<file path="src/rtl/arbitro_escrita_pkg.sv">
// Shared register-file constants for the writeback path.
package pacote_regs;

  localparam int unsigned DATA_W   = 32;
  localparam int unsigned ADDR_W   = 5;
  localparam int unsigned NUM_REGS = 32;
  localparam logic [ADDR_W-1:0] REG_ZERO = 5'd0;

endpackage

</file>
<file path="src/rtl/arbitro_escrita_buffer.sv">
// One-entry write holding buffer with full/age tracking.
module buffer_escrita
  import pacote_regs::*;
#(
  parameter int unsigned DATA_W = pacote_regs::DATA_W,
  parameter int unsigned ADDR_W = pacote_regs::ADDR_W
) (
  input  logic              clk,
  input  logic              reset,
  input  logic              i_valid,
  input  logic [ADDR_W-1:0] i_rd,
  input  logic [DATA_W-1:0] i_data,
  input  logic              i_grant,
  input  logic              i_other_load,
  input  logic              i_other_keep,
  input  logic              i_other_refill,
  output logic              o_ready,
  output logic              o_full,
  output logic              o_age,
  output logic [ADDR_W-1:0] o_rd,
  output logic [DATA_W-1:0] o_data,
  output logic              o_load,
  output logic              o_keep,
  output logic              o_refill
);

  logic              r_full;
  logic              r_age;
  logic [ADDR_W-1:0] r_rd;
  logic [DATA_W-1:0] r_data;

  logic w_ready;
  logic w_load;
  logic w_keep;
  logic w_refill;
  logic w_age_next;

  // Accept/hold decisions; writes to x0 are accepted but never stored.
  always_comb begin
    w_ready    = ~r_full | i_grant;
    w_load     = i_valid & w_ready & (i_rd != REG_ZERO);
    w_keep     = r_full & ~i_grant;
    w_refill   = w_load & i_grant;
    // Older if we stay put while the other loads, keep our age while both
    // stay put, or take a fresh entry at the edge the other one refills.
    w_age_next = (w_keep & i_other_load)
               | (w_keep & i_other_keep & r_age)
               | (w_load & i_other_refill);
  end

  // Buffer state registers.
  always_ff @(posedge clk or negedge reset) begin
    if (!reset) begin
      r_full <= 1'b0;
      r_age  <= 1'b0;
      r_rd   <= '0;
      r_data <= '0;
    end else begin
      r_full <= w_load | w_keep;
      r_age  <= w_age_next;
      if (w_load) begin
        r_rd   <= i_rd;
        r_data <= i_data;
      end
    end
  end

  assign o_ready  = w_ready;
  assign o_full   = r_full;
  assign o_age    = r_age;
  assign o_rd     = r_rd;
  assign o_data   = r_data;
  assign o_load   = w_load;
  assign o_keep   = w_keep;
  assign o_refill = w_refill;

endmodule

</file>
<file path="src/rtl/arbitro_escrita.sv">
// Register-file write-port arbiter with busy scoreboard and decode stall.
module arbitro_escrita
  import pacote_regs::*;
#(
  parameter int unsigned DATA_W = pacote_regs::DATA_W,
  parameter int unsigned ADDR_W = pacote_regs::ADDR_W
) (
  input  logic                clk,
  input  logic                reset,
  input  logic                req0_valid,
  output logic                req0_ready,
  input  logic [ADDR_W-1:0]   req0_rd,
  input  logic [DATA_W-1:0]   req0_data,
  input  logic                req1_valid,
  output logic                req1_ready,
  input  logic [ADDR_W-1:0]   req1_rd,
  input  logic [DATA_W-1:0]   req1_data,
  input  logic [ADDR_W-1:0]   rs1,
  input  logic [ADDR_W-1:0]   rs2,
  output logic                RegWrite,
  output logic [ADDR_W-1:0]   WriteRegister,
  output logic [DATA_W-1:0]   WriteData,
  output logic [NUM_REGS-1:0] busy_mask,
  output logic                stall
);

  logic              r_rr;
  logic              w_full0, w_full1, w_age0, w_age1;
  logic [ADDR_W-1:0] w_rd0, w_rd1;
  logic [DATA_W-1:0] w_data0, w_data1;
  logic              w_load0, w_load1, w_keep0, w_keep1, w_refill0, w_refill1;
  logic              w_grant0, w_grant1, w_rr_used;
  logic [NUM_REGS-1:0] w_busy;

  buffer_escrita #(.DATA_W(DATA_W), .ADDR_W(ADDR_W)) u_buf0 (
    .clk(clk), .reset(reset),
    .i_valid(req0_valid), .i_rd(req0_rd), .i_data(req0_data),
    .i_grant(w_grant0),
    .i_other_load(w_load1), .i_other_keep(w_keep1), .i_other_refill(w_refill1),
    .o_ready(req0_ready), .o_full(w_full0), .o_age(w_age0),
    .o_rd(w_rd0), .o_data(w_data0),
    .o_load(w_load0), .o_keep(w_keep0), .o_refill(w_refill0)
  );

  buffer_escrita #(.DATA_W(DATA_W), .ADDR_W(ADDR_W)) u_buf1 (
    .clk(clk), .reset(reset),
    .i_valid(req1_valid), .i_rd(req1_rd), .i_data(req1_data),
    .i_grant(w_grant1),
    .i_other_load(w_load0), .i_other_keep(w_keep0), .i_other_refill(w_refill0),
    .o_ready(req1_ready), .o_full(w_full1), .o_age(w_age1),
    .o_rd(w_rd1), .o_data(w_data1),
    .o_load(w_load1), .o_keep(w_keep1), .o_refill(w_refill1)
  );

  // Grant from buffer state only: age, then equal-rd ordering, then round-robin.
  always_comb begin
    w_grant0  = 1'b0;
    w_grant1  = 1'b0;
    w_rr_used = 1'b0;
    if (w_full0 && !w_full1) begin
      w_grant0 = 1'b1;
    end else if (!w_full0 && w_full1) begin
      w_grant1 = 1'b1;
    end else if (w_full0 && w_full1) begin
      if (w_age0 != w_age1) begin
        w_grant0 = w_age0;
        w_grant1 = w_age1;
      end else if (w_rd0 == w_rd1) begin
        w_grant0 = 1'b1;
      end else begin
        w_rr_used = 1'b1;
        w_grant0  = ~r_rr;
        w_grant1  = r_rr;
      end
    end
  end

  // Round-robin pointer advances only on tie-broken grants.
  always_ff @(posedge clk or negedge reset) begin
    if (!reset) begin
      r_rr <= 1'b0;
    end else if (w_rr_used) begin
      r_rr <= ~r_rr;
    end
  end

  // Register-file write port driven from the granted buffer.
  always_comb begin
    RegWrite      = w_grant0 | w_grant1;
    WriteRegister = '0;
    WriteData     = '0;
    if (w_grant0) begin
      WriteRegister = w_rd0;
      WriteData     = w_data0;
    end else if (w_grant1) begin
      WriteRegister = w_rd1;
      WriteData     = w_data1;
    end
  end

  // Busy decode and decode-stage stall; x0 never reads as busy.
  always_comb begin
    w_busy    = ({{(NUM_REGS-1){1'b0}}, w_full0} << w_rd0)
              | ({{(NUM_REGS-1){1'b0}}, w_full1} << w_rd1);
    w_busy[0] = 1'b0;
    busy_mask = w_busy;
    stall     = ((rs1 != REG_ZERO) & w_busy[rs1])
              | ((rs2 != REG_ZERO) & w_busy[rs2]);
  end

endmodule
</file>
<file path="config.mk">
export PLATFORM = asap7
export DESIGN_NAME = arbitro_escrita
export DESIGN_NICKNAME = d
export VERILOG_FILES = /design/src/rtl/arbitro_escrita_pkg.sv /design/src/rtl/arbitro_escrita_buffer.sv /design/src/rtl/arbitro_escrita.sv
export SDC_FILE = /design/constraint.sdc
export NUM_CORES = 1
export LEC_CHECK = 0
export ABC_CLOCK_PERIOD_IN_PS = 334
export BUFFER_PORTS_ARGS = -buffer_cell BUFx2_ASAP7_75t_R
export CELL_PAD_IN_SITES_DETAIL_PLACEMENT = 0
export CELL_PAD_IN_SITES_GLOBAL_PLACEMENT = 2
export CORE_MARGIN = 3
export CORE_UTILIZATION = 35
export CORNER = BC
export CTS_BUF_LIST = BUFx8_ASAP7_75t_R
export DETAILED_ROUTE_END_ITERATION = 7
export GPL_TIMING_DRIVEN = 0
export PLACE_DENSITY_LB_ADDON = 0.1
export SETUP_SLACK_MARGIN = 20.0
export SYNTH_ARGS = -nofsm -noshare
export SYNTH_HDL_FRONTEND = slang
export SYNTH_SLANG_ARGS = --single-unit
</file>
<file path="constraint.sdc">
# times in ps, capacitances in fF
create_clock -name clk -period 334 [get_ports clk]
set_input_delay 66.8 -clock clk [delete_from_list [all_inputs] [get_ports clk]]
set_output_delay 66.8 -clock clk [all_outputs]
set_load 5 [all_outputs]
</file>
<file path="asap7_excerpts/config.mk">
# From asap7/config.mk (excerpt)
# The design's config.mk overrides what is set with ?=.
export DONT_USE_CELLS          = *x1p*_ASAP7* *xp*_ASAP7*
export DONT_USE_CELLS          += SDF* ICG*
export IO_PLACER_H             ?= M4
export IO_PLACER_V             ?= M5
export PLACE_DENSITY ?= 0.60
export MIN_ROUTING_LAYER       ?= M2
export MIN_CLK_ROUTING_LAYER   ?= M4
export MAX_ROUTING_LAYER       ?= M7
</file>
<file path="asap7_excerpts/tech.lef">
# From asap7/lef/asap7_tech_1x_201209.lef (excerpt)
LAYER M2
  TYPE ROUTING ;
  DIRECTION HORIZONTAL ;
  WIDTH 0.018 ;
  PITCH 0.045 0.036 ;
END M2
LAYER M3
  TYPE ROUTING ;
  DIRECTION VERTICAL ;
  PITCH 0.036 ;
  WIDTH 0.018 ;
END M3
LAYER M4
  TYPE ROUTING ;
  DIRECTION HORIZONTAL ;
  PITCH 0.048 ;
  WIDTH 0.024 ;
END M4
LAYER M5
  TYPE ROUTING ;
  DIRECTION VERTICAL ;
  PITCH 0.048 ;
  WIDTH 0.024 ;
END M5
LAYER M6
  TYPE ROUTING ;
  DIRECTION HORIZONTAL ;
  PITCH 0.064 ;
  WIDTH 0.032 ;
END M6
LAYER M7
  TYPE ROUTING ;
  DIRECTION VERTICAL ;
  PITCH 0.064 ;
  WIDTH 0.032 ;
  TYPE ROUTING ;
  DIRECTION VERTICAL ;
END M7
# From asap7/lef/asap7sc7p5t_28_R_1x_220121a.lef (excerpt)
SITE asap7sc7p5t
  CLASS CORE ;
  SIZE 0.054 BY 0.270 ;
END asap7sc7p5t
</file>
<file path="asap7_excerpts/setRC.tcl">
# From asap7/setRC.tcl (excerpt)
# Resistance in kohm and capacitance in fF, per um of wire. Final timing uses extracted values instead.
set_layer_rc -layer M2 -resistance 4.62311E-02 -capacitance 1.84542E-01
set_layer_rc -layer M3 -resistance 3.63251E-02 -capacitance 1.53955E-01
set_layer_rc -layer M4 -resistance 2.03083E-02 -capacitance 1.89434E-01
set_layer_rc -layer M5 -resistance 1.93005E-02 -capacitance 1.71593E-01
set_layer_rc -layer M6 -resistance 1.18619E-02 -capacitance 1.76146E-01
set_layer_rc -layer M7 -resistance 1.25311E-02 -capacitance 1.47030E-01
set_wire_rc -signal -resistance 3.23151E-02 -capacitance 1.73323E-01
set_wire_rc -clock -resistance 5.13971E-02 -capacitance 1.44549E-01
</file>
<file path="asap7_excerpts/cells.lib">
/* An excerpt, not the whole library; the values are those that the flow read. Cells: for some kinds
   of gate, the type with the most instances after synthesis of run 1. It also covers part of the
   worst setup path after layout of run 1. Some of that path's arcs have their delay table, with
   only the index points near the path's slews and loads. Of an arc's conditions, only those that
   set its delay on the path are kept. Units and nominal conditions, the same in each file, are
   given once. Everything else is left out. */
/* asap7/lib/NLDM/asap7sc7p5t_AO_RVT_FF_nldm_211120.lib.gz */
library (asap7sc7p5t_AO_RVT_FF_nldm_211120) {
  delay_model : table_lookup;
  capacitive_load_unit (1,ff);
  leakage_power_unit : "1pW";
  time_unit : "1ps";
  voltage_unit : "1V";
  nom_temperature : 0;
  nom_voltage : 0.77;
  operating_conditions (PVT_0P77V_0C) {
    process : 1;
    temperature : 0;
    voltage : 0.77;
  }
  lu_table_template (delay_template_7x7_x1) {
    variable_1 : input_net_transition;
    variable_2 : total_output_net_capacitance;
  }
  cell (AO21x1_ASAP7_75t_R) {
    area : 0.08748;
    pin (Y) {
      direction : output;
      function : "(A1 * A2) + (B)";
      timing () {
        related_pin : "B";
        timing_sense : positive_unate;
        timing_type : combinational;
        when : "(!A1 * A2)";
        cell_fall (delay_template_7x7_x1) {
          index_1 ("5, 10, 20");
          index_2 ("0.72, 1.44, 2.88");
          values ( \
            "14.9859, 17.1689, 20.9613", \
            "16.1007, 18.2854, 22.0666", \
            "18.1893, 20.3957, 24.1997" \
          );
        }
      }
    }
    pin (A1) {
      direction : input;
      capacitance : 0.620008;
    }
    pin (A2) {
      direction : input;
      capacitance : 0.634173;
    }
    pin (B) {
      direction : input;
      capacitance : 0.634463;
    }
  }
  cell (AO21x2_ASAP7_75t_R) {
    area : 0.10206;
    leakage_power () {
      value : 117.924;
    }
    pin (Y) {
      direction : output;
      function : "(A1 * A2) + (B)";
    }
    pin (A1) {
      direction : input;
      capacitance : 0.619635;
    }
    pin (A2) {
      direction : input;
      capacitance : 0.635558;
    }
    pin (B) {
      direction : input;
      capacitance : 0.635811;
    }
  }
}
/* asap7/lib/NLDM/asap7sc7p5t_INVBUF_RVT_FF_nldm_220122.lib.gz */
library (asap7sc7p5t_INVBUF_RVT_FF_nldm_211120) {
  lu_table_template (delay_template_7x7_x1) {
    variable_1 : input_net_transition;
    variable_2 : total_output_net_capacitance;
  }
  cell (BUFx2_ASAP7_75t_R) {
    area : 0.0729;
    pin (Y) {
      direction : output;
      function : "A";
      timing () {
        related_pin : "A";
        timing_sense : positive_unate;
        timing_type : combinational;
        cell_fall (delay_template_7x7_x1) {
          index_1 ("5, 10");
          index_2 ("1.44, 2.88, 5.76");
          values ( \
            "13.3951, 15.6055, 19.421", \
            "15.033, 17.2451, 21.0313" \
          );
        }
      }
    }
    pin (A) {
      direction : input;
      capacitance : 0.577042;
    }
  }
  cell (BUFx6f_ASAP7_75t_R) {
    area : 0.1458;
    pin (Y) {
      direction : output;
      function : "A";
      timing () {
        related_pin : "A";
        timing_sense : positive_unate;
        timing_type : combinational;
        cell_fall (delay_template_7x7_x1) {
          index_1 ("10, 20, 40");
          index_2 ("2.88, 5.76");
          values ( \
            "13.3651, 14.9841", \
            "16.4406, 18.0847", \
            "20.8547, 22.59" \
          );
        }
      }
    }
    pin (A) {
      direction : input;
      capacitance : 1.33316;
    }
  }
  cell (INVx1_ASAP7_75t_R) {
    area : 0.04374;
    pin (Y) {
      direction : output;
      function : "!A";
      timing () {
        related_pin : "A";
        timing_sense : negative_unate;
        timing_type : combinational;
        cell_fall (delay_template_7x7_x1) {
          index_1 ("10, 20");
          index_2 ("0.72, 1.44, 2.88");
          values ( \
            "5.91043, 7.93671, 11.3697", \
            "7.4414, 10.1602, 14.3589" \
          );
        }
      }
    }
    pin (A) {
      direction : input;
      capacitance : 0.683716;
    }
  }
}
/* asap7/lib/NLDM/asap7sc7p5t_OA_RVT_FF_nldm_211120.lib.gz */
library (asap7sc7p5t_OA_RVT_FF_nldm_211120) {
  lu_table_template (delay_template_7x7_x1) {
    variable_1 : input_net_transition;
    variable_2 : total_output_net_capacitance;
  }
  cell (OA211x2_ASAP7_75t_R) {
    area : 0.11664;
    pin (Y) {
      direction : output;
      function : "(A1 * B * C) + (A2 * B * C)";
      timing () {
        related_pin : "A2";
        timing_sense : positive_unate;
        timing_type : combinational;
        cell_fall (delay_template_7x7_x1) {
          index_1 ("5, 10");
          index_2 ("1.44, 2.88, 5.76");
          values ( \
            "22.2619, 25.0591, 29.6048", \
            "23.5575, 26.3436, 30.8953" \
          );
        }
      }
    }
    pin (A1) {
      direction : input;
      capacitance : 0.541166;
    }
    pin (A2) {
      direction : input;
      capacitance : 0.570419;
    }
    pin (B) {
      direction : input;
      capacitance : 0.437017;
    }
    pin (C) {
      direction : input;
      capacitance : 0.447261;
    }
  }
}
/* asap7/lib/NLDM/asap7sc7p5t_SIMPLE_RVT_FF_nldm_211120.lib.gz */
library (asap7sc7p5t_SIMPLE_RVT_FF_nldm_250407) {
  lu_table_template (delay_template_7x7) {
    variable_1 : input_net_transition;
    variable_2 : total_output_net_capacitance;
  }
  cell (NOR2x1_ASAP7_75t_R) {
    area : 0.08748;
    cell_leakage_power : 45.8729;
    leakage_power () {
      value : 45.8729;
    }
    pin (Y) {
      direction : output;
      function : "(!A * !B)";
    }
    pin (A) {
      direction : input;
      capacitance : 1.08944;
    }
    pin (B) {
      direction : input;
      capacitance : 1.10419;
    }
  }
  cell (OR4x1_ASAP7_75t_R) {
    area : 0.10206;
    pin (Y) {
      direction : output;
      function : "(A) + (B) + (C) + (D)";
      timing () {
        related_pin : "C";
        timing_sense : positive_unate;
        timing_type : combinational;
        cell_rise (delay_template_7x7) {
          index_1 ("5, 10, 20");
          index_2 ("0.72, 1.44, 2.88");
          values ( \
            "10.9879, 13.1078, 17.0445", \
            "12.515, 14.6227, 18.5726", \
            "14.8833, 17.0185, 20.979" \
          );
        }
      }
    }
    pin (A) {
      direction : input;
      capacitance : 0.65693;
    }
    pin (B) {
      direction : input;
      capacitance : 0.613645;
    }
    pin (C) {
      direction : input;
      capacitance : 0.612334;
    }
    pin (D) {
      direction : input;
      capacitance : 0.630443;
    }
  }
}
/* asap7/lib/NLDM/asap7sc7p5t_SEQ_RVT_FF_nldm_220123.lib */
library (asap7sc7p5t_SEQ_RVT_FF_nldm_220123) {
  lu_table_template (delay_template_7x7) {
    variable_1 : input_net_transition;
    variable_2 : total_output_net_capacitance;
  }
  cell (DFFASRHQNx1_ASAP7_75t_R) {
    area : 0.37908;
    leakage_power () {
      value : 190.671;
    }
    pin (QN) {
      direction : output;
      function : "IQN";
      timing () {
        related_pin : "CLK";
        timing_sense : non_unate;
        timing_type : rising_edge;
        cell_rise (delay_template_7x7) {
          index_1 ("10, 20, 40");
          index_2 ("0.72, 1.44");
          values ( \
            "38.459, 42.001", \
            "41.1668, 44.7092", \
            "45.1073, 48.6359" \
          );
        }
      }
    }
    pin (CLK) {
      direction : input;
      capacitance : 0.503152;
    }
    pin (D) {
      direction : input;
      capacitance : 0.623429;
    }
    pin (RESETN) {
      direction : input;
      capacitance : 0.802909;
    }
    pin (SETN) {
      direction : input;
      capacitance : 1.16446;
    }
    ff (IQN,IQNN) {
      clear : "!SETN";
      clocked_on : "CLK";
      next_state : "!D";
      preset : "!RESETN";
    }
  }
}
</file>
* Use of the excerpt's cells after synthesis of run 1
** Instances and area
- DFFASRHQNx1 :: count 79, area of all instances 29.947 um^2
- NOR2x1 :: count 73, area of all instances 6.386 um^2
- AO21x2 :: count 58, area of all instances 5.919 um^2
- BUFx2 :: count 43, area of all instances 3.135 um^2
- INVx1 :: count 29, area of all instances 1.268 um^2
- OA211x2 :: count 21, area of all instances 2.449 um^2
- AO21x1 :: count 20, area of all instances 1.750 um^2
- BUFx6f :: count 15, area of all instances 2.187 um^2
- OR4x1 :: count 9, area of all instances 0.919 um^2
- types not in the excerpt (30) :: count 244, area of all instances 26.186 um^2
- all cells :: count 591, area of all instances 80.146 um^2

* Worst setup path after layout of run 1, arc by arc
Loads are pin plus wire capacitance. Wire resistance can move a delay away from a plain table lookup.
** Start of the path
- Path kind :: register to output
- Clock arrival at the launching flip-flop :: 42.7 ps
** Arcs
- DFFASRHQNx1 :: arc CLK->QN, transitions rise->rise, wire delay to the input 0.0 ps, input transition 16.1 ps, load 1.41 fF, cell delay 43.4 ps
- BUFx6f :: arc A->Y, transitions rise->rise, wire delay to the input 0.1 ps, input transition 18.1 ps, load 8.87 fF, cell delay 17.3 ps
- BUFx3 :: arc A->Y, transitions rise->rise, wire delay to the input 1.8 ps, input transition 14.5 ps, load 1.42 fF, cell delay 14.3 ps
- OR4x1 :: arc C->Y, transitions rise->rise, wire delay to the input 0.1 ps, input transition 6.4 ps, load 2.60 fF, cell delay 16.6 ps
- INVx1 :: arc A->Y, transitions rise->fall, wire delay to the input 0.2 ps, input transition 18.4 ps, load 1.33 fF, cell delay 9.3 ps
- AO32x1 :: arc B2->Y, transitions fall->fall, wire delay to the input 0.2 ps, input transition 11.4 ps, load 0.67 fF, cell delay 22.6 ps
- BUFx2 :: arc A->Y, transitions fall->fall, wire delay to the input 0.1 ps, input transition 8.3 ps, load 2.41 fF, cell delay 15.8 ps
- OA211x2 :: arc A2->Y, transitions fall->fall, wire delay to the input 0.3 ps, input transition 9.7 ps, load 0.77 fF, cell delay 22.2 ps
- OA21x2 :: arc A2->Y, transitions fall->fall, wire delay to the input 0.1 ps, input transition 9.5 ps, load 1.03 fF, cell delay 17.4 ps
- AO21x1 :: arc B->Y, transitions fall->fall, wire delay to the input 0.1 ps, input transition 7.0 ps, load 0.91 fF, cell delay 16.0 ps
- AO221x1 :: arc A2->Y, transitions fall->fall, wire delay to the input 0.1 ps, input transition 8.4 ps, load 0.60 fF, cell delay 21.4 ps
- AO33x2 :: arc A3->Y, transitions fall->fall, wire delay to the input 0.0 ps, input transition 8.0 ps, load 1.45 fF, cell delay 31.2 ps
- BUFx6f :: arc A->Y, transitions fall->fall, wire delay to the input 0.1 ps, input transition 11.1 ps, load 5.26 fF, cell delay 14.6 ps
** At the end point
- Arrival time :: 309.0 ps
- Required time :: 267.2 ps
- Setup slack :: -41.8 ps

==> impl.org, run 1 <==
** Outcome
- The flow ran to the end, but the final reports show violations.
- The final reports fail on setup timing.

** Placement
- Instance count after placement with tap cells included :: 936
- Detailed-placement wirelength estimate :: 2050 um
- Port buffering added 157 buffers.
- The congestion estimate from routability-driven global placement came to 0.563.

** Synth
- Post-synth top area cell :: DFFASRHQNx1
- The compound-gate portion of the synthesized area came to 0.268.
- Of the total synthesized cell area, the portion taken by AND, OR, NAND and NOR gates is 0.225.
- Number of instances in the synthesized netlist :: 591
- For this run, the register share of the synthesized area comes to 0.374.
- Top FF cell, synth :: DFFASRHQNx1
- Of the total synthesized cell area, the portion taken by XOR and XNOR cells is 0.0149.
- After synthesis, the largest family of logic cells by area is compound AO/OA/AOI/OAI gates.
- Leading cell types by total area after synthesis :: DFFASRHQNx1, NOR2x1, AO21x2
- A synthesized cell averages between 0.1 and 0.15 um^2.
- Flop and latch count out of synthesis :: 79
- Count of unique library cells instantiated by Yosys :: 39
- The share of synthesized area in the top cell type comes to 0.374.
- The synthesized netlist occupies a cell area of 80.1 um^2.
- Synth warnings :: 1
- Area share of fa/ha/maj cells after synthesis :: 0.00327
- Fraction of registers with async set/reset :: 1.00

** Floorplanning
- Core region area :: 224 um^2
- Die width :: about 21 um
- I/O pin count :: 161
- Total die area :: 447 um^2
- For this configuration, the core starts out at a cell density of 0.358.
- The die is between 20 and 25 um tall.
- After floorplanning, the core was divided into 55 placement rows.

** Timing
- Setup repair after global routing could not meet its margin everywhere.
- Final Skew :: roughly 3.3 ps
- Final TNS setup :: -1228 ps
- The total count of max-transition violations in the final report came to 0.
- The hold violation count in the final report is 0.
- Final hold analysis gives a worst-case slack of 17.8 ps.
- Normalized max-slew margin :: 0.760
- Min Tclk post-route :: 376 ps
- Based on the critical path, the design can be clocked at up to 2.66 GHz.
- Of the available clock period, the critical path in the final layout requires 1.13.
- Setup violations remaining at the end of the flow were counted as 38.
- Transition time at the pin with the least slew margin :: about 77 ps
- Worst path setup slack after routing :: -41.8 ps

** Routing
- Once detail routing completed, the nets flagged for antenna violations numbered 0.
- DRC :: 0
- Routed vias :: 7,046
- Dividing the detail-routed wire length by the instance count gives 2.69 um.
- After detailed routing, the number of vias per cell comes to 7.03.
- Detailed routing placed a total of 1180 um of wire on M3.
- DRC marker count from the first detailed-route iteration :: around 190
- The first detailed-routing pass took 4 iterations.
- Wire length on M4 :: 362 um
- Uppermost routed layer :: M5
- Post-route M2 wirelength :: 937 um
- Wires add up to roughly 2700 um.

** Setup path
- Along the worst path, the maximum fanout reaches 8.
- Data arrival, critical path :: 309 ps
- The worst register-to-register path begins at u_buf1.o_rd[0]$_DFFE_PN0P_.
- The worst setup path is launched from a flop.
- The setup path with the least slack is of type flop to output port.
- Max stage delay cell, worst path :: DFFASRHQNx1
- STA classifies the critical path endpoint as an output port.
- Critical Path RT :: 267 ps
- On the worst path, the slowest cell contributes a delay of 43 ps.
- Cell-by-cell trace of the critical path :: BUFx6f -> BUFx3 -> OR4x1 -> INVx1 -> AO32x1 -> BUFx2 -> OA211x2 -> OA21x2 -> AO21x1 -> AO221x1 -> AO33x2 -> BUFx6f
- By instance count, the cell type seen most on the critical path is BUFx6f.
- In this run the worst setup path begins at u_buf0.o_rd[2]$_DFFE_PN0P_.

** Cells and area
- # diodes :: 0
- For this run, the share of the core covered by cells in the final layout is 0.491.
- Fill cell count :: 1,265
- Synth-to-layout area growth :: 37.0%
- Ratio of cells with drive above 1 in the final layout :: 0.502
- Leaving out fill and tap cells, the most frequent cell in the layout is BUFx2.
- The library cells used most frequently in the layout, excluding fill and tap cells, are BUFx2, BUFx3, DFFASRHQNx1, TIEHIx1, NOR2x1.
- Final Instance Count excl. Fillers :: roughly 1,000
- For this run, the post-layout net count is 975.

** Global routing
- Total global routing track utilization :: 0.0689
- Largest net degree at the start of global routing :: 80
- Remaining Overflow, GRT :: 0
- The via count of the first global-routing pass came to 6,365.
- Wire length of the first global-routing pass :: 3850 um

** CTS
- Insertion delay to the later sink of the worst-skew pair :: 43 ps
- The clock passes through at most 2 buffers.
- Clock buffers created by TritonCTS :: 9
- TritonCTS clock tree :: done
- Deepest level of the CTS H-tree :: 3
- Root buffer cell :: BUFx8
- After clock tree synthesis, the clock-pin slew on the worst setup and hold paths is 16 ps.
- Count of hold-fix buffers inserted at cts :: 0
- Clock tree synthesis found a total of 79 sinks.

** Run
- Across the run, the number of max-cap violations was 0.

** Pwr
- IR analysis of the VDD net gives a maximum drop of 0.00628 V.
- Areal power density over the cells :: 21,100 nW/um^2
- Static leakage :: a little over 60 nW
- The design draws 2.32 mW.

** Min path
- The path class of the tightest hold or removal check is input pin to asynchronous set/reset pin.
[flip-flops by register name, summed over array words and instances (netlist names)]
register	flops
u_buf1.o_rd	5
u_buf0.o_rd	5
u_buf0.o_data	32
u_buf1.o_age	1
u_buf1.o_full	1
u_buf0.o_full	1
u_buf0.o_age	1
r_rr	1
u_buf1.o_data	32
[cells in the mapped netlist, types with 11 or more instances]
cell and n:
INVx1 29, BUFx6f 15, AO21x1 20, OR2x2 11, AO32x1 28, NAND2x1 17, OAI21x1 36, DFFASRHQNx1 79
AND3x1 15, OR3x1 43, OA21x2 17, AO21x2 58, BUFx2 43, OA211x2 21, NOR2x1 73
[what timing repair did]
action	CTS	global route
gates cloned	4	2
gates resized for setup	98	28
setup buffers	20	22
setup endpoints to repair	40	40
pin swaps	32	30
[stage by stage]
stage / setup slack [ps] / area (um^2)
floorplan: 8.02 / 83.6
global placement: -14.5 / 98.2
detailed placement: -13.9 / 98.2
CTS: -46.4 / 106
global route: -49.4 / 110
finish: -41.8 / 110
[cell families (layout without fill, tap and decap cells)]
group                      after synthesis  count (layout)
and+or+nand+nor                        197             197
AOI/OAI and AO/OA                      195             195
buffers and inverters                  109             332
DFF                                     79              79
xor gates and xnor gates                 7               7
adders and majority gates                2               2
other                                    2              80
[critical path: cells and delay by family, from the launching register on]
family	cells	cell delay (ps)
DFF	1	43
AOI/OAI and AO/OA	6	131
and+or+nand+nor	1	17
buffers and inverters	5	71
[final timing paths]
kind / endpoint / slack (ps) / cells after the start
hold / removal: u_buf0.o_data[29]$_DFFE_PN0P_ / 18 / 1
setup reg to reg: u_buf1.o_data[9]$_DFFE_PN0P_ / 26 / 15
min in group clk: u_buf0.o_data[1]$_DFFE_PN0P_ / 36 / 2
max in group asynchronous: u_buf1.o_data[6]$_DFFE_PN0P_ / 226 / 3
setup / recovery: stall / -42 / 12
hold reg to reg: u_buf1.o_data[2]$_DFFE_PN0P_ / 49 / 2
[per-layer routing]
metal / up-vias / GRT usage
M1: 2587 / -
M2: 3819 / 0.139
M3: 512 / 0.122
M4: 128 / 0.0422
M5: 0 / 0.0375
M6: 0 / 0
M7: - / 0
[final cells by class]
class	instances	area, um^2	share of cell area
buffer	74	8.68	0.0790
sequential	79	29.9	0.273
clock buffer	10	1.75	0.0159
multi-input combinational	401	41.7	0.380
tap	110	3.21	0.0292
timing repair buffer	207	18.3	0.166
clock inverter	6	1.05	0.00956
inverter	35	1.65	0.0150
tie	80	3.50	0.0319
[where the power goes]
part,switching [mW],internal (mW),total (mW),leakage (nW)
sequential,0.0920,0.473,0.565,9.13
combinational,0.722,0.722,1.44,51.0
clock,0.156,0.150,0.306,2.03
total,0.970,1.35,2.32,62.2
(Power assumes the default switching activity.)
==> inputs of run 2 (changes only) <==
--- a/config.mk
+++ b/config.mk
@@ -20,3 +20,4 @@
 export SYNTH_ARGS = -nofsm -noshare
 export SYNTH_HDL_FRONTEND = slang
 export SYNTH_SLANG_ARGS = --single-unit
+export TNS_END_PERCENT = 30
==> run 2 against run 1 <==
Power down 4.4%; the flow still finishes with violations (setup timing); clock-buffer cell count stayed put; largest cell class unchanged; utilization is 1.1 points lower; worst hold slack worse by 0.051 ps; combinational power decreased by 7%; sequential share of layout area increased by 0.63 points.
==> impl.org, run 2 (synthesis results as in run 1) <==
** Floorplanning
- Chip Height :: 21.1 um
- The initial utilization of the core area, before any placement, comes to 0.358.
- Total die area :: 447 um^2
- Core region area :: 224 um^2
- I/O pin count :: 161
- # rows :: 55
- Die width :: 21.1 um

** Placement
- Including well taps, the total number of placed cells is 936.
- OpenSTA, run right after detailed placement, puts the worst setup slack at -13.9 ps.
- Gp weighted congestion :: 0.563
- Count of buffers from port buffering :: ~160
- Detailed placement finished with a half-perimeter wire length of about 2100 um.
- DP Area :: 98.2 um^2

** CTS
- For the worst-skew pair, the clock arrives at the later sink with an insertion delay of 43 ps.
- TritonCTS clock tree :: done
- The cell sitting at the root of the clock tree is a BUFx8.
- Count of hold-fix buffers inserted at cts :: 0
- Clk pin slew, worst setup/hold paths :: 16 ps
- Buffers inserted during clock tree synthesis total 9.
- Deepest level of the CTS H-tree :: 3
- For this design, the sink count on the clock tree is 79.
- The longest clock path from root to sink contains 2 buffers.

** Timing
- Of the available clock period, the critical path in the final layout requires 1.13.
- Worst path setup slack after routing :: -42.7 ps
- Final TNS setup :: -1141 ps
- At the pin with the least slew margin, the transition time is 68.2 ps.
- The total count of max-transition violations in the final report came to 0.
- Final Skew :: 3.42 ps
- The worst pin sits at a relative slew slack of 0.787.
- # setup viols final :: 38
- Max Clock Freq :: 2.65 GHz
- For the finished layout, the period the worst path requires is between 300 and 400 ps.
- Final hold violation count :: 0
- Unrepaired setup endpoints after global routing :: yes
- Hold_ws :: around 18 ps

** Setup path
- Measured in cells, the most critical reg-to-reg path has a length of 13.
- The most numerous cell type found on the critical path is BUFx6f.
- STA classifies the critical path endpoint as an output port.
- For the worst setup path, the data arrival time is roughly 310 ps.
- Walking the worst path, the cells encountered are BUFx6f -> NOR2x2 -> AND3x4 -> AO32x1 -> BUFx3 -> AND3x1 -> OR5x1 -> OA211x2 -> AO21x1 -> AO33x2 -> BUFx6f.
- FF-to-FF setup slack :: 49 ps
- Of all nets on the critical path, the largest fanout is 8.
- Critical Path RT :: 267 ps
- Max stage delay cell, worst path :: DFFASRHQNx1
- Reg-to-reg endpoint :: u_buf1.o_data[11]$_DFFE_PN0P_
- Worst R2R Start :: u_buf1.o_rd[0]$_DFFE_PN0P_
- STA classifies the critical path startpoint as a flop.
- The largest single stage delay on the critical path is 43 ps.
- Critical path type :: flop to output port

** Global routing
- The first global-routing pass estimated approximately 3800 um of wire.
- Largest net degree at the start of global routing :: 80
- Total global routing track utilization :: 0.0684
- Via count of the first global-routing pass :: 6,330
- Remaining Overflow, GRT :: 0

** Routing
- Aggregate routed wire length :: 2640 um
- Routed vias :: around 7,000
- Dividing the detail-routed wire length by the instance count gives 2.67 um.
- DRC marker count from the first detailed-route iteration :: 195
- The count of nets left with antenna violations once routing finished came out at 0.
- For this run, the detailed router's first-pass iteration total came to 6.
- DR vias/cell :: 6.97
- After detailed routing, the number of remaining DRC violations is 0.

** Pwr
- The analysis attributes to cell leakage a power of 59.5 nW.
- Dividing total power by cell area gives a power density of 20,600 nW/um^2.
- Total power for the finished layout comes to 2.21 mW.
- Across the VDD grid, the largest voltage drop is 0.00585 V.

** Cells and area
- Once layout is complete, the utilization of the core stands at 0.480.
- At the end of the flow, the number of nets in the layout was 962.
- After routing the design area is 107 um^2.
- # diodes :: 0
- Most used cells in the layout excluding fill and tap cells :: BUFx2, DFFASRHQNx1, TIEHIx1
- Ratio of cells with drive above 1 in the final layout :: 0.494
- The area growth from synthesis to layout is 33.9%.
- The finished layout holds 989 standard cells, fillers aside.
- Most frequent standard cell in the layout excluding fill and tap cells :: BUFx2

** Run
- The tool flagged a number of max-cap violations equal to 0.

** Outcome
- The final reports fail on setup timing.
- Outcome :: complete, but fails checks

** Min path
- In this run the worst hold path is classified as input pin to asynchronous set/reset pin.
## run 2: cell count changes in the layout (fill, tap and decap cells not counted)
cell	delta
BUFx3	-10
AO21x2	-1
BUFx2	+7
AO21x1	+1
BUFx6f	-7
BUFx4f	+2
BUFx12f	-5
## run 2: layout make-up
class	instances	area, um^2
fillers	1273	116
multi-input cells	401	41.7
flip-flops and latches	79	29.9
repair buffers	194	16.1
plain buffers	74	8.35
tie cells	80	3.50
well taps	110	3.21
clock buffers	10	1.75
inverters	35	1.65
clock inverters	6	1.05
## run 2: what timing repair did
action / CTS / global route
resized for setup: 72 / 19
gates cloned: 2 / 0
setup buffers: 15 / 18
setup endpoints to repair: 40 / 40
pin swaps: 21 / 18
## run 2: how the worst max path moves through the flow
stage	from	end	depth (start not counted)
floorplan	u_buf1.o_rd[3]$_DFFE_PN0P_	stall	10
global placement	u_buf1.o_rd[1]$_DFFE_PN0P_	stall	10
detailed placement	u_buf1.o_rd[1]$_DFFE_PN0P_	stall	10
CTS	u_buf1.o_rd[3]$_DFFE_PN0P_	stall	11
global route	u_buf1.o_full$_DFF_PN0_	stall	11
finish	u_buf1.o_full$_DFF_PN0_	stall	11
## run 2: where the power goes
part,internal [mW],switching (mW)
sequential,0.473,0.0926
clock,0.150,0.156
combinational,0.643,0.698
## run 2: critical path: cells and delay by family, from the launching register on
family / cells / cell delay (ps)
simple gates: 4 / 76
compound gates: 4 / 98
flops: 1 / 43
buf+inv: 3 / 47
## run 2: layer usage
| metal | vias up | GRT usage | wire (um) |
|---|---|---|---|
| M7 | - | 0 | 0 |
| M4 | 128 | 0.0416 | 352 |
| M1 | 2559 | - | - |
| M5 | 0 | 0.0373 | 219 |
| M2 | 3729 | 0.138 | 923 |
| M3 | 474 | 0.122 | 1150 |
| M6 | 0 | 0 | 0 |
==> inputs of run 3 (changes only) <==
--- a/config.mk
+++ b/config.mk
@@ -7,6 +7,7 @@
 export LEC_CHECK = 0
 export ABC_CLOCK_PERIOD_IN_PS = 334
 export BUFFER_PORTS_ARGS = -buffer_cell BUFx2_ASAP7_75t_R
+export CAP_MARGIN = 10
 export CELL_PAD_IN_SITES_DETAIL_PLACEMENT = 0
 export CELL_PAD_IN_SITES_GLOBAL_PLACEMENT = 2
 export CORE_MARGIN = 3
@@ -15,9 +16,11 @@
 export CTS_BUF_LIST = BUFx8_ASAP7_75t_R
 export DETAILED_ROUTE_END_ITERATION = 7
 export GPL_TIMING_DRIVEN = 0
-export PLACE_DENSITY_LB_ADDON = 0.1
+export PLACE_DENSITY = 0.86
 export SETUP_SLACK_MARGIN = 20.0
 export SYNTH_ARGS = -nofsm -noshare
 export SYNTH_HDL_FRONTEND = slang
+export SYNTH_HIERARCHICAL = 1
+export SYNTH_MINIMUM_KEEP_SIZE = 0
 export SYNTH_SLANG_ARGS = --single-unit
 export TNS_END_PERCENT = 30
==> run 3 against run 2 <==
The run still ends with setup timing unresolved; final cell count up 10%; die area grew 3.8%; register-to-register slack lost 54 ps; synthesized cell count rose by 14%; utilization is 1.1 points higher; clock skew decreased by 0.70 ps; clock-buffer cell count shrank 1; fmax grew 4.3%; critical path type unchanged; largest cell class unchanged.
==> impl.org, run 3 <==
** Outcome
- The run finished, with violations left.
- The checks that failed: setup timing.

** Global routing
- Wire length of the first global-routing pass :: just over 4000 um
- The via count of the first global-routing pass was 6,951.
- After global routing the overflow that remains totals 0.
- Largest net degree at the start of global routing :: 80
- For this run, the total global-route usage over all layers was measured as 0.0707.

** Routing
- The first TritonRoute pass finished after 4 iterations.
- Aggregate routed wire length :: 2890 um
- Post-detailed-route wirelength per cell :: 2.65 um
- In the routed design, unresolved DRC markers number 0.
- Number of antenna-violating nets in the routed design :: 0
- The routed layout has approximately 7,800 vias.
- DRC marker count from the first detailed-route iteration :: 275
- DR vias/cell :: 7.13

** Timing
- Transition time at the pin with the least slew margin :: between 50 and 60 ps
- Final Max Slew Viols :: 0
- Final TNS setup :: -1003 ps
- Once routing completed, OpenROAD measured the worst setup slack at -27.2 ps.
- Final worst path period share :: 1.08
- # setup viols final :: 72
- Clock skew on the completed layout was measured at 2.72 ps.
- The worst pin sits at a relative slew slack of 0.822.
- The routed design could run at a clock period as short as approximately 360 ps.
- Unrepaired setup endpoints after global routing :: yes
- Final hold violation count :: 0
- For this run, the top clock speed supported by timing is 2.77 GHz.

** Synth
- Fraction of registers with async set/reset :: 1.00
- Combinational family with the most area after synthesis :: compound AO/OA/AOI/OAI gates
- Sequential-to-total area share from yosys stat :: 0.355
- Count of unique library cells instantiated by Yosys :: 37
- In this run the cell area of the synthesized design comes to 84.4 um^2.
- Area share of the largest cell type after synthesis :: 0.355
- Synth warnings :: 34
- Counting every instance in the synthesized netlist gives 675.
- After synthesis, the cell types taking the most area are DFFASRHQNx1, AND3x1, AO21x2.
- Among all cell types in the netlist, the one instantiated most often is AND3x1.
- Ranked by instance count, the synthesized netlist is headed by AND3x1, INVx1, DFFASRHQNx1.
- Share of the synthesized area in compound gates (AO/OA/AOI/OAI) :: 0.290
- Counting flops and latches in the post-synthesis netlist gives 79.
- Summed over all instances, the cell type with the most area after synthesis is DFFASRHQNx1.
- Top FF cell, synth :: DFFASRHQNx1
- Simple logic cell fraction of the synthesized area :: 0.199
- Xor/xnor share of the synthesized area :: 0.0133
- Each instance of the synthesized netlist takes up on average 0.125 um^2.
- Area share of fa/ha/maj cells after synthesis :: 0

** Min path
- Hold crit path type :: input pin to asynchronous set/reset pin

** Cells and area
- From synthesis to final layout, the design area changed by 36.2%.
- Of the cells placed in the final design, the portion with a size suffix greater than 1 is 0.508.
- Post-layout net count :: between 1,000 and 1,500
- In the layout the commonest cells are BUFx2, AND3x1, INVx1.
- After the flow finishes, the layout carries non-filler instances totaling 1,091.
- # diodes :: 0
- Most frequent standard cell in the layout excluding fill and tap cells :: BUFx2

** CTS
- TritonCTS clock tree :: done
- Counting along the longest clock path gives a buffer depth of 2.
- The clock drives 79 sinks.
- CTS built an H-tree with a depth of 3.
- Clock tree synthesis inserted a total of 9 buffers.
- In this run, post-CTS hold repair placed 0 buffers.
- Insertion delay to the later sink of the worst-skew pair :: roughly 42 ps
- Clk pin slew, worst setup/hold paths :: 13 ps
- Clock tree synthesis selected as its root buffer the cell BUFx8.

** Floorplanning
- Core region area :: roughly 230 um^2
- I/O pin count :: 161
- The initialized floorplan defines 56 standard-cell rows.
- Total die area :: 463 um^2
- Chip Height :: 21.5 um
- Die width :: 21.5 um
- Initial standard-cell utilization of the core :: 0.360

** Placement
- During placement, the flow inserted port buffers numbering around 160.
- Instance count after placement with tap cells included :: about 1,000
- Gp weighted congestion :: 0.558
- Detailed-placement wirelength estimate :: roughly 2200 um

** Pwr
- Power spread over the standard cell area amounts to about 33,000 nW/um^2.
- Peak supply drop :: ~0.009 V
- Static leakage :: 67.6 nW

** Setup path
- STA classifies the critical path endpoint as an output port.
- For the worst setup path, the data arrival time is 294 ps.
- Worst Path Max Fanout :: 5
- The setup path with the least slack is of type flop to output port.
- Critical Path RT :: 267 ps
- The worst setup path is launched from a flop.

** Run
- Max-cap violations in this run came to 0.
-- run 3: cell count changes after synthesis, sizes merged, moves of 31 or more --
cell	previous run	this run
OAI21	36	0
AND3	18	108
NOR2	74	9
AO21	78	109
INV	35	105
OR3	44	3
-- run 3: layout make-up --
type	count	area [um^2]
inverters	105	5.03
plain buffers	78	8.60
tie cells	80	3.50
repair buffers	213	19.5
fillers	1330	119
well taps	112	3.27
clock inverters	6	0.452
clock buffers	9	1.57
flip-flops and latches	79	29.9
multi-input cells	409	43.0
-- run 3: worst max-delay path, cell delays in order, from the launching register on --
cell and delay [ps]:
DFFASRHQNx1 42, INVx2 12, BUFx3 15, XOR2x2 18, OR5x1 33, NAND2x1 10, OR2x2 14, AO21x2 20
BUFx6f 17, BUFx12f 15, AND2x4 16, NOR2x2 10, INVx2 8, BUFx6f 14
-- run 3: final timing paths --
| path | start | endpoint | slack, ps | cells after the start |
|---|---|---|---|---|
| worst max-delay path | u_buf1/o_rd[2]$_DFFE_PN0P_ | req0_ready | -27 | 13 |
| worst min-delay path | reset | u_buf1/o_data[15]$_DFFE_PN0P_ | 26 | 1 |
| worst max register to register | u_buf1/o_rd[2]$_DFFE_PN0P_ | u_buf0/o_age$_DFF_PN0_ | -5 | 18 |
| worst min register to register | u_buf1/o_data[16]$_DFFE_PN0P_ | u_buf1/o_data[16]$_DFFE_PN0P_ | 47 | 2 |
| max in group asynchronous | reset | u_buf0/o_data[17]$_DFFE_PN0P_ | 223 | 3 |
| min in group clk | req1_data[15] | u_buf1/o_data[15]$_DFFE_PN0P_ | 39 | 2 |
-- run 3: cells by family after synthesis --
logic type,after synthesis
DFF,79
other,4
and+or+nand+nor,181
xor gates and xnor gates,7
buffers and inverters,183
AOI/OAI and AO/OA,221
-- run 3: per-layer routing --
| layer | global-route usage | wire length, um | vias up |
|---|---|---|---|
| M1 | - | - | 2907 |
| M2 | 0.138 | 962 | 4198 |
| M3 | 0.133 | 1300 | 559 |
| M4 | 0.0471 | 441 | 115 |
| M5 | 0.0302 | 187 | 2 |
| M6 | 0 | 0 | 0 |
| M7 | 0 | 0 | - |
-- run 3: repair_timing --
action | 4_1_cts | 5_1_grt
hold endpoints to repair | 0 | 0
setup buffers | 30 | 22
pin swaps | 26 | 25
cloned | 0 | 2
endpoints found under the setup margin | 105 | 116
gates resized for setup | 105 | 50
-- run 3: through the flow --
stage	cell area (um^2)	hold WS [ps]	setup slack [ps]	power, mW	util
2_1_floorplan	88.0	46.5	19.9	2.47	-
3_3_place_gp	103	47.7	-12.5	2.95	0.438
3_5_place_dp	103	48.1	-11.3	2.96	0.438
4_1_cts	111	37.3	-24.5	3.58	0.472
5_1_grt	115	25.0	-33.7	3.92	0.490
6_report	115	26.3	-27.2	3.79	0.490
-- run 3: where the power goes --
group          internal, mW  switching (mW)  total [mW]  leakage, nW
Clock                 0.131           0.138       0.269         1.68
Sequential            0.609          0.0582       0.667         9.07
Combinational          1.46            1.40        2.86         56.8
